`config.mk`:
```
export PLATFORM = ihp-sg13g2
export DESIGN_NAME = mux_scan_reg
export DESIGN_NICKNAME = d
export VERILOG_FILES = /design/src/rtl/mux_scan_reg.sv
export SDC_FILE = /design/constraint.sdc
export NUM_CORES = 1
export LEC_CHECK = 0
export ABC_AREA = 1
export BUFFER_PORTS_ARGS = -buffer_cell sg13g2_buf_4
export CORE_AREA = 20 20 83 86
export CTS_CLUSTER_DIAMETER = 100
export DETAILED_ROUTE_END_ITERATION = 12
export DIE_AREA = 0 0 103 106
export GPL_TIMING_DRIVEN = 0
export PLACE_DENSITY = 0.54
export SYNTH_ARGS = -nofsm -noshare
export SYNTH_HDL_FRONTEND = slang
export SYNTH_SLANG_ARGS = --single-unit
```
`constraint.sdc`:
```
create_clock -name clk -period 2.32 [get_ports clk]
set_clock_uncertainty 0.15 [all_clocks]
set_input_delay 0.348 -clock clk [delete_from_list [all_inputs] [get_ports clk]]
set_output_delay 0.348 -clock clk [all_outputs]
set_load 0.02 [all_outputs]
```
`src/rtl/mux_scan_reg.sv`:
```
// Registered N-channel, W-bit multiplexer with manual select, timed auto-scan and hold.
// All outputs are registered; the scan index advances after DWELL cycles per channel.
module mux_scan_reg #(
    parameter int WIDTH    = 2,
    parameter int CHANNELS = 4,
    parameter int SEL_W    = 2,
    parameter int DWELL    = 3
) (
    input  logic                      clk,
    input  logic                      rst_n,
    input  logic [CHANNELS*WIDTH-1:0] data_in,
    input  logic [SEL_W-1:0]          sel,
    input  logic [1:0]                mode,
    output logic [WIDTH-1:0]          data_out,
    output logic [SEL_W-1:0]          chan_out,
    output logic                      valid,
    output logic                      sel_err,
    output logic                      wrap
);

    localparam int               CNT_W      = (DWELL > 1) ? $clog2(DWELL) : 1;
    localparam logic [SEL_W:0]   NUM_CH     = (SEL_W+1)'(CHANNELS);
    localparam logic [SEL_W-1:0] LAST_CH    = SEL_W'(CHANNELS - 1);
    localparam logic [CNT_W-1:0] DWELL_LAST = CNT_W'(DWELL - 1);

    localparam logic [1:0] MODE_MANUAL = 2'b00;
    localparam logic [1:0] MODE_SCAN   = 2'b01;

    logic [WIDTH-1:0] data_d, data_q;
    logic [SEL_W-1:0] chan_d, chan_q;
    logic [CNT_W-1:0] cnt_d, cnt_q;
    logic             valid_d, valid_q;
    logic             err_d, err_q;
    logic             wrap_d, wrap_q;
    logic             sel_ok, chan_ok;

    // Indices that do not name a real channel yield zero instead of reading past the bus.
    function automatic logic [WIDTH-1:0] pick(input logic [CHANNELS*WIDTH-1:0] bus,
                                              input logic [SEL_W-1:0] idx);
        logic [WIDTH-1:0] r;
        r = '0;
        for (int k = 0; k < CHANNELS; k++) begin
            if (idx == SEL_W'(k)) r = bus[k*WIDTH +: WIDTH];
        end
        return r;
    endfunction

    assign sel_ok  = {1'b0, sel} < NUM_CH;
    assign chan_ok = {1'b0, chan_q} < NUM_CH;

    always_comb begin
        data_d  = data_q;
        chan_d  = chan_q;
        cnt_d   = cnt_q;
        valid_d = valid_q;
        err_d   = err_q;
        wrap_d  = 1'b0;
        case (mode)
            MODE_MANUAL: begin
                chan_d  = sel;
                data_d  = sel_ok ? pick(data_in, sel) : '0;
                valid_d = sel_ok;
                err_d   = ~sel_ok;
                cnt_d   = '0;
            end
            MODE_SCAN: begin
                valid_d = 1'b1;
                err_d   = 1'b0;
                if (!chan_ok) begin
                    // A stale out-of-range manual index restarts the scan at channel 0.
                    chan_d = '0;
                    cnt_d  = '0;
                    data_d = pick(data_in, '0);
                end else begin
                    data_d = pick(data_in, chan_q);
                    if (cnt_q == DWELL_LAST) begin
                        cnt_d = '0;
                        if (chan_q == LAST_CH) begin
                            chan_d = '0;
                            wrap_d = 1'b1;
                        end else begin
                            chan_d = chan_q + 1'b1;
                        end
                    end else begin
                        cnt_d = cnt_q + 1'b1;
                    end
                end
            end
            default: ;
        endcase
    end

    always_ff @(posedge clk or negedge rst_n) begin
        if (!rst_n) begin
            data_q  <= '0;
            chan_q  <= '0;
            cnt_q   <= '0;
            valid_q <= 1'b0;
            err_q   <= 1'b0;
            wrap_q  <= 1'b0;
        end else begin
            data_q  <= data_d;
            chan_q  <= chan_d;
            cnt_q   <= cnt_d;
            valid_q <= valid_d;
            err_q   <= err_d;
            wrap_q  <= wrap_d;
        end
    end

    assign data_out = data_q;
    assign chan_out = chan_q;
    assign valid    = valid_q;
    assign sel_err  = err_q;
    assign wrap     = wrap_q;

endmodule

```
==> impl_metrics.toml, run 1 <==
[outcome]
status = "complete, no violations"

[detailed_routing]
drtIter0Drc = 40
ant_nets = 0
wl_per_cell_um = 21.1
drt-vias-per-instance = 5.23
firstDrtPassIters = 2
post-route-drc-count = 0
dr_wl_metal4_um = 0
via_count = 518
routed_wirelength_mm = 2.09
dr_wl_metal3_mm = 1.07
wirelength_metal2_mm = 1.03

[synthesis]
yosys_warnings = 1
synth.net_count = 91
postSynthAreaPerCell_um2 = 12.4
syn_inst = 77
syn-cell-area_um2 = 958
ys_ff_latch = 8
yosysTopAreaCellShare = 0.409
synth_cell_types = 18
synthTopCellsByArea = "dfrbpq_1 41%, nand2_1 11%, nand3_1 10%"
yosysSeqAreaShare = 0.409
yosys.area.top_type = "dfrbpq_1"

[cts]
cts_sinks = 8
clk_latency_ns = 0.15
clock-root-buffer = "buf_2"
hold_buffers = 0
cts_buffer_depth = 2
htree_num_levels = 1
cts_buffers = 3
post-cts-setup-buffers = 0
clkTransAtPathRegs_ns = 0.05
cts-resized-gates = 0
cts_tree = "built"

[sta]
drv_slew = 0
max_slew_margin = 0.937
worstMarginPinSlew_ns = 0.158
finalSetupViolations = 0
finalCritPeriodShare = 0.450
worst_slack_ns = 1.28
drv_fanout = 0
fin_setup_tns_ns = 0
period_needed_ns = 1.04
max_freq_mhz = 958
hold_viol = 0
rsz0062_at_grt = "false"

[final_layout]
register_area_um2 = 392
drive_above_1_share = 0.283
layout_common_cells = "19 x buf_4, 14 x nand2_1, 11 x nor2_1, 11 x nand3_1"
layout.nets = 115
diodes = 0
stdcell_count = 99
areaGrowthSynthToFinish_pct = 31.6
multiInputGateArea_um2 = 472
fillCellCount = 267
final_common_cell = "buf_4"

[floorplanning]
die_x_um = 103
tap_cells = 0
rows = 16
die_h_um = 106
die_area_um2 = 10900
initial_utilization = 0.254
core_area_um2 = 3770
io_pins = 21

[grt]
grt_overflow = 0
track_usage = 0.0296
grt_pass1_vias = 596
grt_pass1_wl_mm = 3.51
grt_max_degree = 9
antenna_found_initial = 0

[critical_path]
crit_type = "reg2out"
arrival_ns = 0.55
cpMaxStageDelayCell = "dfrbpq_1"
path_cells = "buf_4"
cp.required_ns = 1.82
max_stage_delay_ns = 0.25
crit_buf_inv = 1
start_kind = "register"
crit_family = "flip-flops"
worst_setup_path_end_kind = "primary output"
critPathMaxFanout = 7

[pwr]
powerDensity_nw_per_um2 = 272
power_w = 0.000343
leakage_nw = 161
vdd_drop_max_mv = 0.966

[hold_path]
hp-class = "reg2reg"

[placed_design]
gp_congestion = 0.510
portBuffers = 19
dp_cells = 96
pre_cts_ws_ns = 1.19
place_hpwl_mm = 1.77

[job]
maxCapViolCount = 0
layer usage:
| layer | vias to the layer above | track usage | share of wire |
|---|---|---|---|
| Metal5 | - | 0 | 0 |
| Metal4 | 0 | 0 | 0 |
| Metal3 | 0 | 0.0507 | 0.51 |
| Metal2 | 223 | 0.0703 | 0.49 |
| Metal1 | 295 | - | - |
cells in the mapped netlist:
| cell | count |
|---|---|
| nor3_1 | 2 |
| dfrbpq_1 | 8 |
| nand2_2 | 2 |
| inv_8 | 1 |
| o21ai_1 | 4 |
| nand2_1 | 14 |
| inv_2 | 1 |
| a21oi_1 | 6 |
| nand3b_1 | 1 |
| nor2_2 | 1 |
| inv_4 | 1 |
| buf_1 | 1 |
| nor2b_1 | 3 |
| tielo | 1 |
| nand2b_1 | 1 |
| inv_1 | 8 |
| nor2_1 | 11 |
| nand3_1 | 11 |
cell type report:
| class | instances | share of cell area |
|---|---|---|
| Clock buffer | 3 | 0.0216 |
| Sequential cell | 8 | 0.311 |
| Tie cell | 1 | 0.00576 |
| Buffer | 1 | 0.00576 |
| Multi-Input combinational cell | 56 | 0.374 |
| Inverter | 11 | 0.0633 |
| Timing Repair Buffer | 19 | 0.219 |
path summary, 6_finish.rpt:
path | startpoint | end | slack [ns] | cells after the start
setup / recovery | chan_out[0]$_DFFE_PN0P_ | chan_out[0] | 1.28 | 1
setup reg to reg | chan_out[0]$_DFFE_PN0P_ | data_out[1]$_DFFE_PN0P_ | 1.36 | 6
max in group asynchronous | rst_n | data_out[0]$_DFFE_PN0P_ | 1.73 | 1
hold / removal | valid$_DFFE_PN0P_ | valid$_DFFE_PN0P_ | 0.14 | 1
min in group asynchronous | rst_n | wrap$_DFF_PN0_ | 0.27 | 1
hold reg to reg | valid$_DFFE_PN0P_ | valid$_DFFE_PN0P_ | 0.14 | 1
sequential cells by signal, indices dropped and copies added (netlist names):
signal / cells
wrap: 1
data_out: 2
cnt_q: 2
chan_out: 2
valid: 1
cell families (layout without fill, tap and decap cells):
group | Yosys count | count (layout) | share of synthesized area
flops | 8 | 8 | 0.409
simple gates | 46 | 46 | 0.398
buf+inv | 12 | 34 | 0.0909
other cells | 1 | 1 | 0.00758
compound gates | 10 | 10 | 0.0947
stage by stage:
stage                     hold slack (ns)  utilization  cell area (µm²)
after floorplan                     0.119            -              958
after global placement              0.126        0.327             1230
after detailed placement            0.129        0.327             1230
after CTS                           0.142        0.334             1260
after global routing                0.155        0.334             1260
final                               0.137        0.334             1260
power by group:
part / switching, W / total (W) / internal [W]
registers: 0.00000975 / 0.000212 / 0.000202
clock network: 0.0000269 / 0.0000526 / 0.0000255
logic: 0.0000425 / 0.0000791 / 0.0000366
total: 0.0000792 / 0.000343 / 0.000264
Note: power is estimated with default switching activity, not from simulation.
==> inputs of run 2 (changes only) <==
Clock period 2.32 ns to 1 ns, I/O delays scaled along.
==> run 2 against run 1 <==
Net effect: sequential share of layout area about the same; sequential power increased by 130%; largest cell class unchanged; largest power group unchanged; power increased by 130%.
==> impl_metrics.toml, run 2 (same netlist as run 1, synthesis figures left out) <==
[pwr]
leakage_nw = 161
powerDensity_nw_per_um2 = 633
vdd_drop_max_mv = 2.24

[detailed_routing]
via_count = 518
drtIter0Drc = 38
post-route-drc-count = 0
drt-vias-per-instance = 5.23
routed_wirelength_mm = 2.09
wl_per_cell_um = 21.2
ant_nets = 0
firstDrtPassIters = 4

[grt]
grt_pass1_wl_mm = 3.51
track_usage = 0.0296
antenna_found_initial = 0
grt_overflow = 0
grt_pass1_vias = 596
grt_max_degree = 9

[floorplanning]
tap_cells = 0
core_area_um2 = 3770
initial_utilization = 0.254
io_pins = 21
die_area_um2 = 10900
rows = 16
die_h_um = 106
die_x_um = 103

[sta]
max_freq_mhz = 1120
max_slew_margin = 0.938
fin_setup_tns_ns = 0
finalCritPeriodShare = 0.890
fin_hold_ws_ns = 0.0306
worstMarginPinSlew_ns = 0.156
rsz0062_at_grt = "false"
drv_fanout = 0
period_needed_ns = 0.890
drv_slew = 0
hold_viol = 0
finalSetupViolations = 0

[cts]
post-cts-setup-buffers = 0
clkTransAtPathRegs_ns = 0.05
clk_latency_ns = 0.15
cts_sinks = 8
hold_buffers = 0
clock-root-buffer = "buf_2"
htree_num_levels = 1
cts_buffers = 3
cts_buffer_depth = 2
cts_tree = "built"

[final_layout]
layout_common_cells = "19 x buf_4, 12 x nand2_1, 11 x nor2_1, 11 x nand3_1, 8 x inv_1"
diodes = 0
areaGrowthSynthToFinish_pct = 32.8
final_common_cell = "buf_4"
layout.nets = 115
register_area_um2 = 396
multiInputGateArea_um2 = 479
drive_above_1_share = 0.323
fillCellCount = 263

[critical_path]
start_kind = "register"
crit_type = "reg2reg"
cp.required_ns = 0.87
r2r-start = "cnt_q[0]$_DFFE_PN0P_"
critPathMaxFanout = 4
crit_path_start = "cnt_q[0]$_DFFE_PN0P_"
worst_setup_path_end_kind = "register"
arrival_ns = 0.76

[placed_design]
gp_congestion = 0.510
portBuffers = 19
place_hpwl_mm = 1.77

[hold_path]
hp-class = "in2reg"
worstHoldStart = "mode[1]"

[outcome]
status = "complete, no violations"

[job]
maxCapViolCount = 0
==> run 2: cell count changes in the layout (fill, tap and decap cells not counted) <==
| cell | change |
|---|---|
| dfrbpq_1 | -2 |
| nand2_2 | +2 |
| nand2_1 | -2 |
| dfrbpq_2 | +2 |
==> run 2: worst max-delay path, cell delays in order, from the launching register on <==
cell and delay [ns]:
dfrbpq_1 0.19, inv_2 0.04, nand2_1 0.07, a21oi_1 0.15
nand3_1 0.12, o21ai_1 0.05
==> run 2: layout make-up <==
cell class / instances / area share
Multi-Input combinational cell: 56 / 0.377
Sequential cell: 8 / 0.311
Timing Repair Buffer: 19 / 0.217
Inverter: 11 / 0.0628
Clock buffer: 3 / 0.0214
Buffer: 1 / 0.00571
Tie cell: 1 / 0.00571
==> run 2: worst paths after layout <==
path	end	slack, ns	depth (start not counted)
max in group asynchronous	data_out[0]$_DFFE_PN0P_	0.61	1
min reg2reg	valid$_DFFE_PN0P_	0.14	1
min in group asynchronous	chan_out[1]$_DFFE_PN0P_	0.07	1
min	valid$_DFFE_PN0P_	0.03	2
max reg2reg	chan_out[1]$_DFFE_PN0P_	0.11	5
max	chan_out[1]$_DFFE_PN0P_	0.11	5
==> run 2: where the power goes <==
part	internal, W	switching (W)
Clock	0.0000592	0.0000632
Sequential	0.000472	0.0000252
Combinational	0.0000869	0.0000988
Total	0.000618	0.000187
==> run 2: metal layers <==
metal / routed length [µm] / global-route usage / up-vias / share of wire
Metal3: 1080 / 0.0507 / 6 / 0.51
Metal4: 19 / 0 / 0 / 0.0091
Metal2: 998 / 0.0703 / 217 / 0.48
Metal1: - / - / 295 / -
Metal5: 0 / 0 / - / 0
==> run 2: per-stage QoR <==
| step | setup slack, ns | instances | utilization | cell area (µm²) | total power [W] |
|---|---|---|---|---|---|
| after detailed placement | 0.0547 | 96 | 0.327 | 1230 | 0.000681 |
| after global placement | 0.0390 | 96 | 0.327 | 1230 | 0.000680 |
| after global routing | 0.00379 | 99 | 0.337 | 1270 | 0.000853 |
| final | 0.110 | 99 | 0.337 | 1270 | 0.000806 |
| after floorplan | 0.0997 | 77 | - | 958 | 0.000586 |
| after CTS | 0.0358 | 99 | 0.334 | 1260 | 0.000804 |
==> run 2: what timing repair did <==
item                                   4_1_cts  5_1_grt
gates resized for setup                      0        4
setup endpoints to repair                    0        3
endpoints found under the hold margin        0        0
==> inputs of run 3 (changes only) <==
Settings changed: REMOVE_ABC_BUFFERS from default to 1.
Clock period 1 ns to 0.9 ns, I/O delays scaled along.
==> run 3 against run 2 <==
Net effect: utilization up 1.3 points; critical endpoint unchanged; power up 14%; first-iteration DRC count down 18%; sequential power up 11%; largest cell class unchanged; non-clock buffer count up 3; combinational power up 24%; via count up 8.3%; cell count up 3.0%.
==> impl_metrics.toml, run 3 (same netlist as run 1, synthesis figures left out) <==
[outcome]
status = "complete, no violations"

[grt]
grtUsagemetal3 = 0.0553
antenna_found_initial = 0
use_metal2 = 0.0726
grt_overflow = 0
busiest_layer = "Metal2"
grt_pass1_vias = 601
grtUsagemetal4 = 0
track_usage = 0.0314
grt_max_degree = 9
grt_pass1_wl_mm = 3.75

[floorplanning]
io_pins = 21
die_h_um = 106
initial_utilization = 0.254
die_x_um = 103
core_area_um2 = 3770
rows = 16
die_area_um2 = 10900
tap_cells = 0

[cts]
clk_latency_ns = 0.15
cts_buffers = 3
cts_sinks = 8
hold_buffers = 0
htree_num_levels = 1
cts_buffer_depth = 2
clock-root-buffer = "buf_2"
cts_tree = "built"
clkTransAtPathRegs_ns = 0.05

[final_layout]
utilization = 0.350
drive_above_1_share = 0.392
diodes = 0
final_common_cell = "buf_4"
fillCellCount = 258
areaGrowthSynthToFinish_pct = 37.7
layout.nets = 118
layout_common_cells = "19 x buf_4, 11 x nand3_1, 11 x nand2_1, 9 x nor2_1"
stdcell_area_um2 = 1320

[pwr]
power_w = 0.000922
leakage_nw = 160
powerDensity_nw_per_um2 = 699
vdd_drop_max_mv = 3.50

[critical_path]
reg2reg_slack_ns = 0.02
max_stage_delay_ns = 0.23
path_cells = "nand2_2, buf_2, inv_2, o21ai_1, nand3_1, o21ai_1"
arrival_ns = 0.76
worst_setup_path_end_kind = "register"
start_kind = "register"
crit_type = "reg2reg"
critPathMaxFanout = 7
crit_family = "flip-flops"
cpMaxStageDelayCell = "dfrbpq_2"
path_common_cell = "o21ai_1"
cp.required_ns = 0.78
crit_buf_inv = 2

[placed_design]
placed_cell_area_um2 = 1230
portBuffers = 19
place_hpwl_mm = 1.78
pre_cts_ws_ns = -0.0783
gp_congestion = 0.524

[sta]
worstMarginPinSlew_ns = 0.107
finalCritPeriodShare = 0.982
hold_viol = 0
fin_hold_ws_ns = 0.0198
drv_fanout = 0
worst_slack_ns = 0.0158
finalSetupViolations = 0
drv_slew = 0
max_slew_margin = 0.957
rsz0062_at_grt = "true"
period_needed_ns = 0.884
max_freq_mhz = 1130

[detailed_routing]
wl_per_cell_um = 22.1
post-route-drc-count = 0
via_count = 561
drt-vias-per-instance = 5.50
drtIter0Drc = 31
ant_nets = 0
routed_wirelength_mm = 2.26
firstDrtPassIters = 4

[hold_path]
hp-class = "in2reg"

[job]
maxCapViolCount = 0
## run 3: cell count changes in the layout (fill, tap and decap cells not counted), sizes merged
cell,before,now
buf,23,26
## run 3: stage by stage
stage / setup TNS [ns] / std cells
6_report: 0 / 102
5_1_grt: -0.121 / 102
4_1_cts: 0 / 98
3_5_place_dp: -0.154 / 95
3_3_place_gp: -0.130 / 95
2_1_floorplan: -0.000297 / 76
## run 3: final cells by class
| cell class | count | area (µm²) | area share |
|---|---|---|---|
| Timing Repair Buffer | 23 | 307 | 0.232 |
| Sequential cell | 8 | 396 | 0.300 |
| Multi-Input combinational cell | 56 | 499 | 0.378 |
| Tie cell | 1 | 7.26 | 0.00550 |
| Clock buffer | 3 | 27.2 | 0.0206 |
| Inverter | 11 | 83.5 | 0.0633 |
## run 3: worst paths after layout
path                                         start                       to  cells after the start
hold / removal                             mode[1]        valid$_DFFE_PN0P_                      2
min in group asynchronous                    rst_n  chan_out[1]$_DFFE_PN0P_                      1
hold reg to reg                  valid$_DFFE_PN0P_        valid$_DFFE_PN0P_                      1
setup reg to reg           chan_out[0]$_DFFE_PN0P_  chan_out[1]$_DFFE_PN0P_                      6
max in group asynchronous                    rst_n  data_out[1]$_DFFE_PN0P_                      1
setup / recovery           chan_out[0]$_DFFE_PN0P_  chan_out[1]$_DFFE_PN0P_                      6
## run 3: layer usage
| layer | routed length (µm) | vias to the layer above |
|---|---|---|
| Metal5 | 0 | - |
| Metal4 | 33 | 0 |
| Metal3 | 1220 | 6 |
| Metal2 | 1000 | 252 |
| Metal1 | - | 303 |
## run 3: power by group
group          internal, W  switching (W)  total, W
clock            0.0000657      0.0000702  0.000136
sequential        0.000525      0.0000296  0.000554
combinational     0.000111       0.000120  0.000231
total             0.000701       0.000220  0.000922
## run 3: worst register-to-register path, delay by kind of cell, from the launching register on
kind,cells,stage delay [ns]
AOI/OAI and AO/OA,2,0.12
buffers and inverters,2,0.10
DFF,1,0.23
and+or+nand+nor,2,0.15
## run 3: timing repair
item	in CTS	in global routing
setup buffers	0	4
pin swaps	0	3
resized for setup	7	5
setup endpoints to repair	3	4
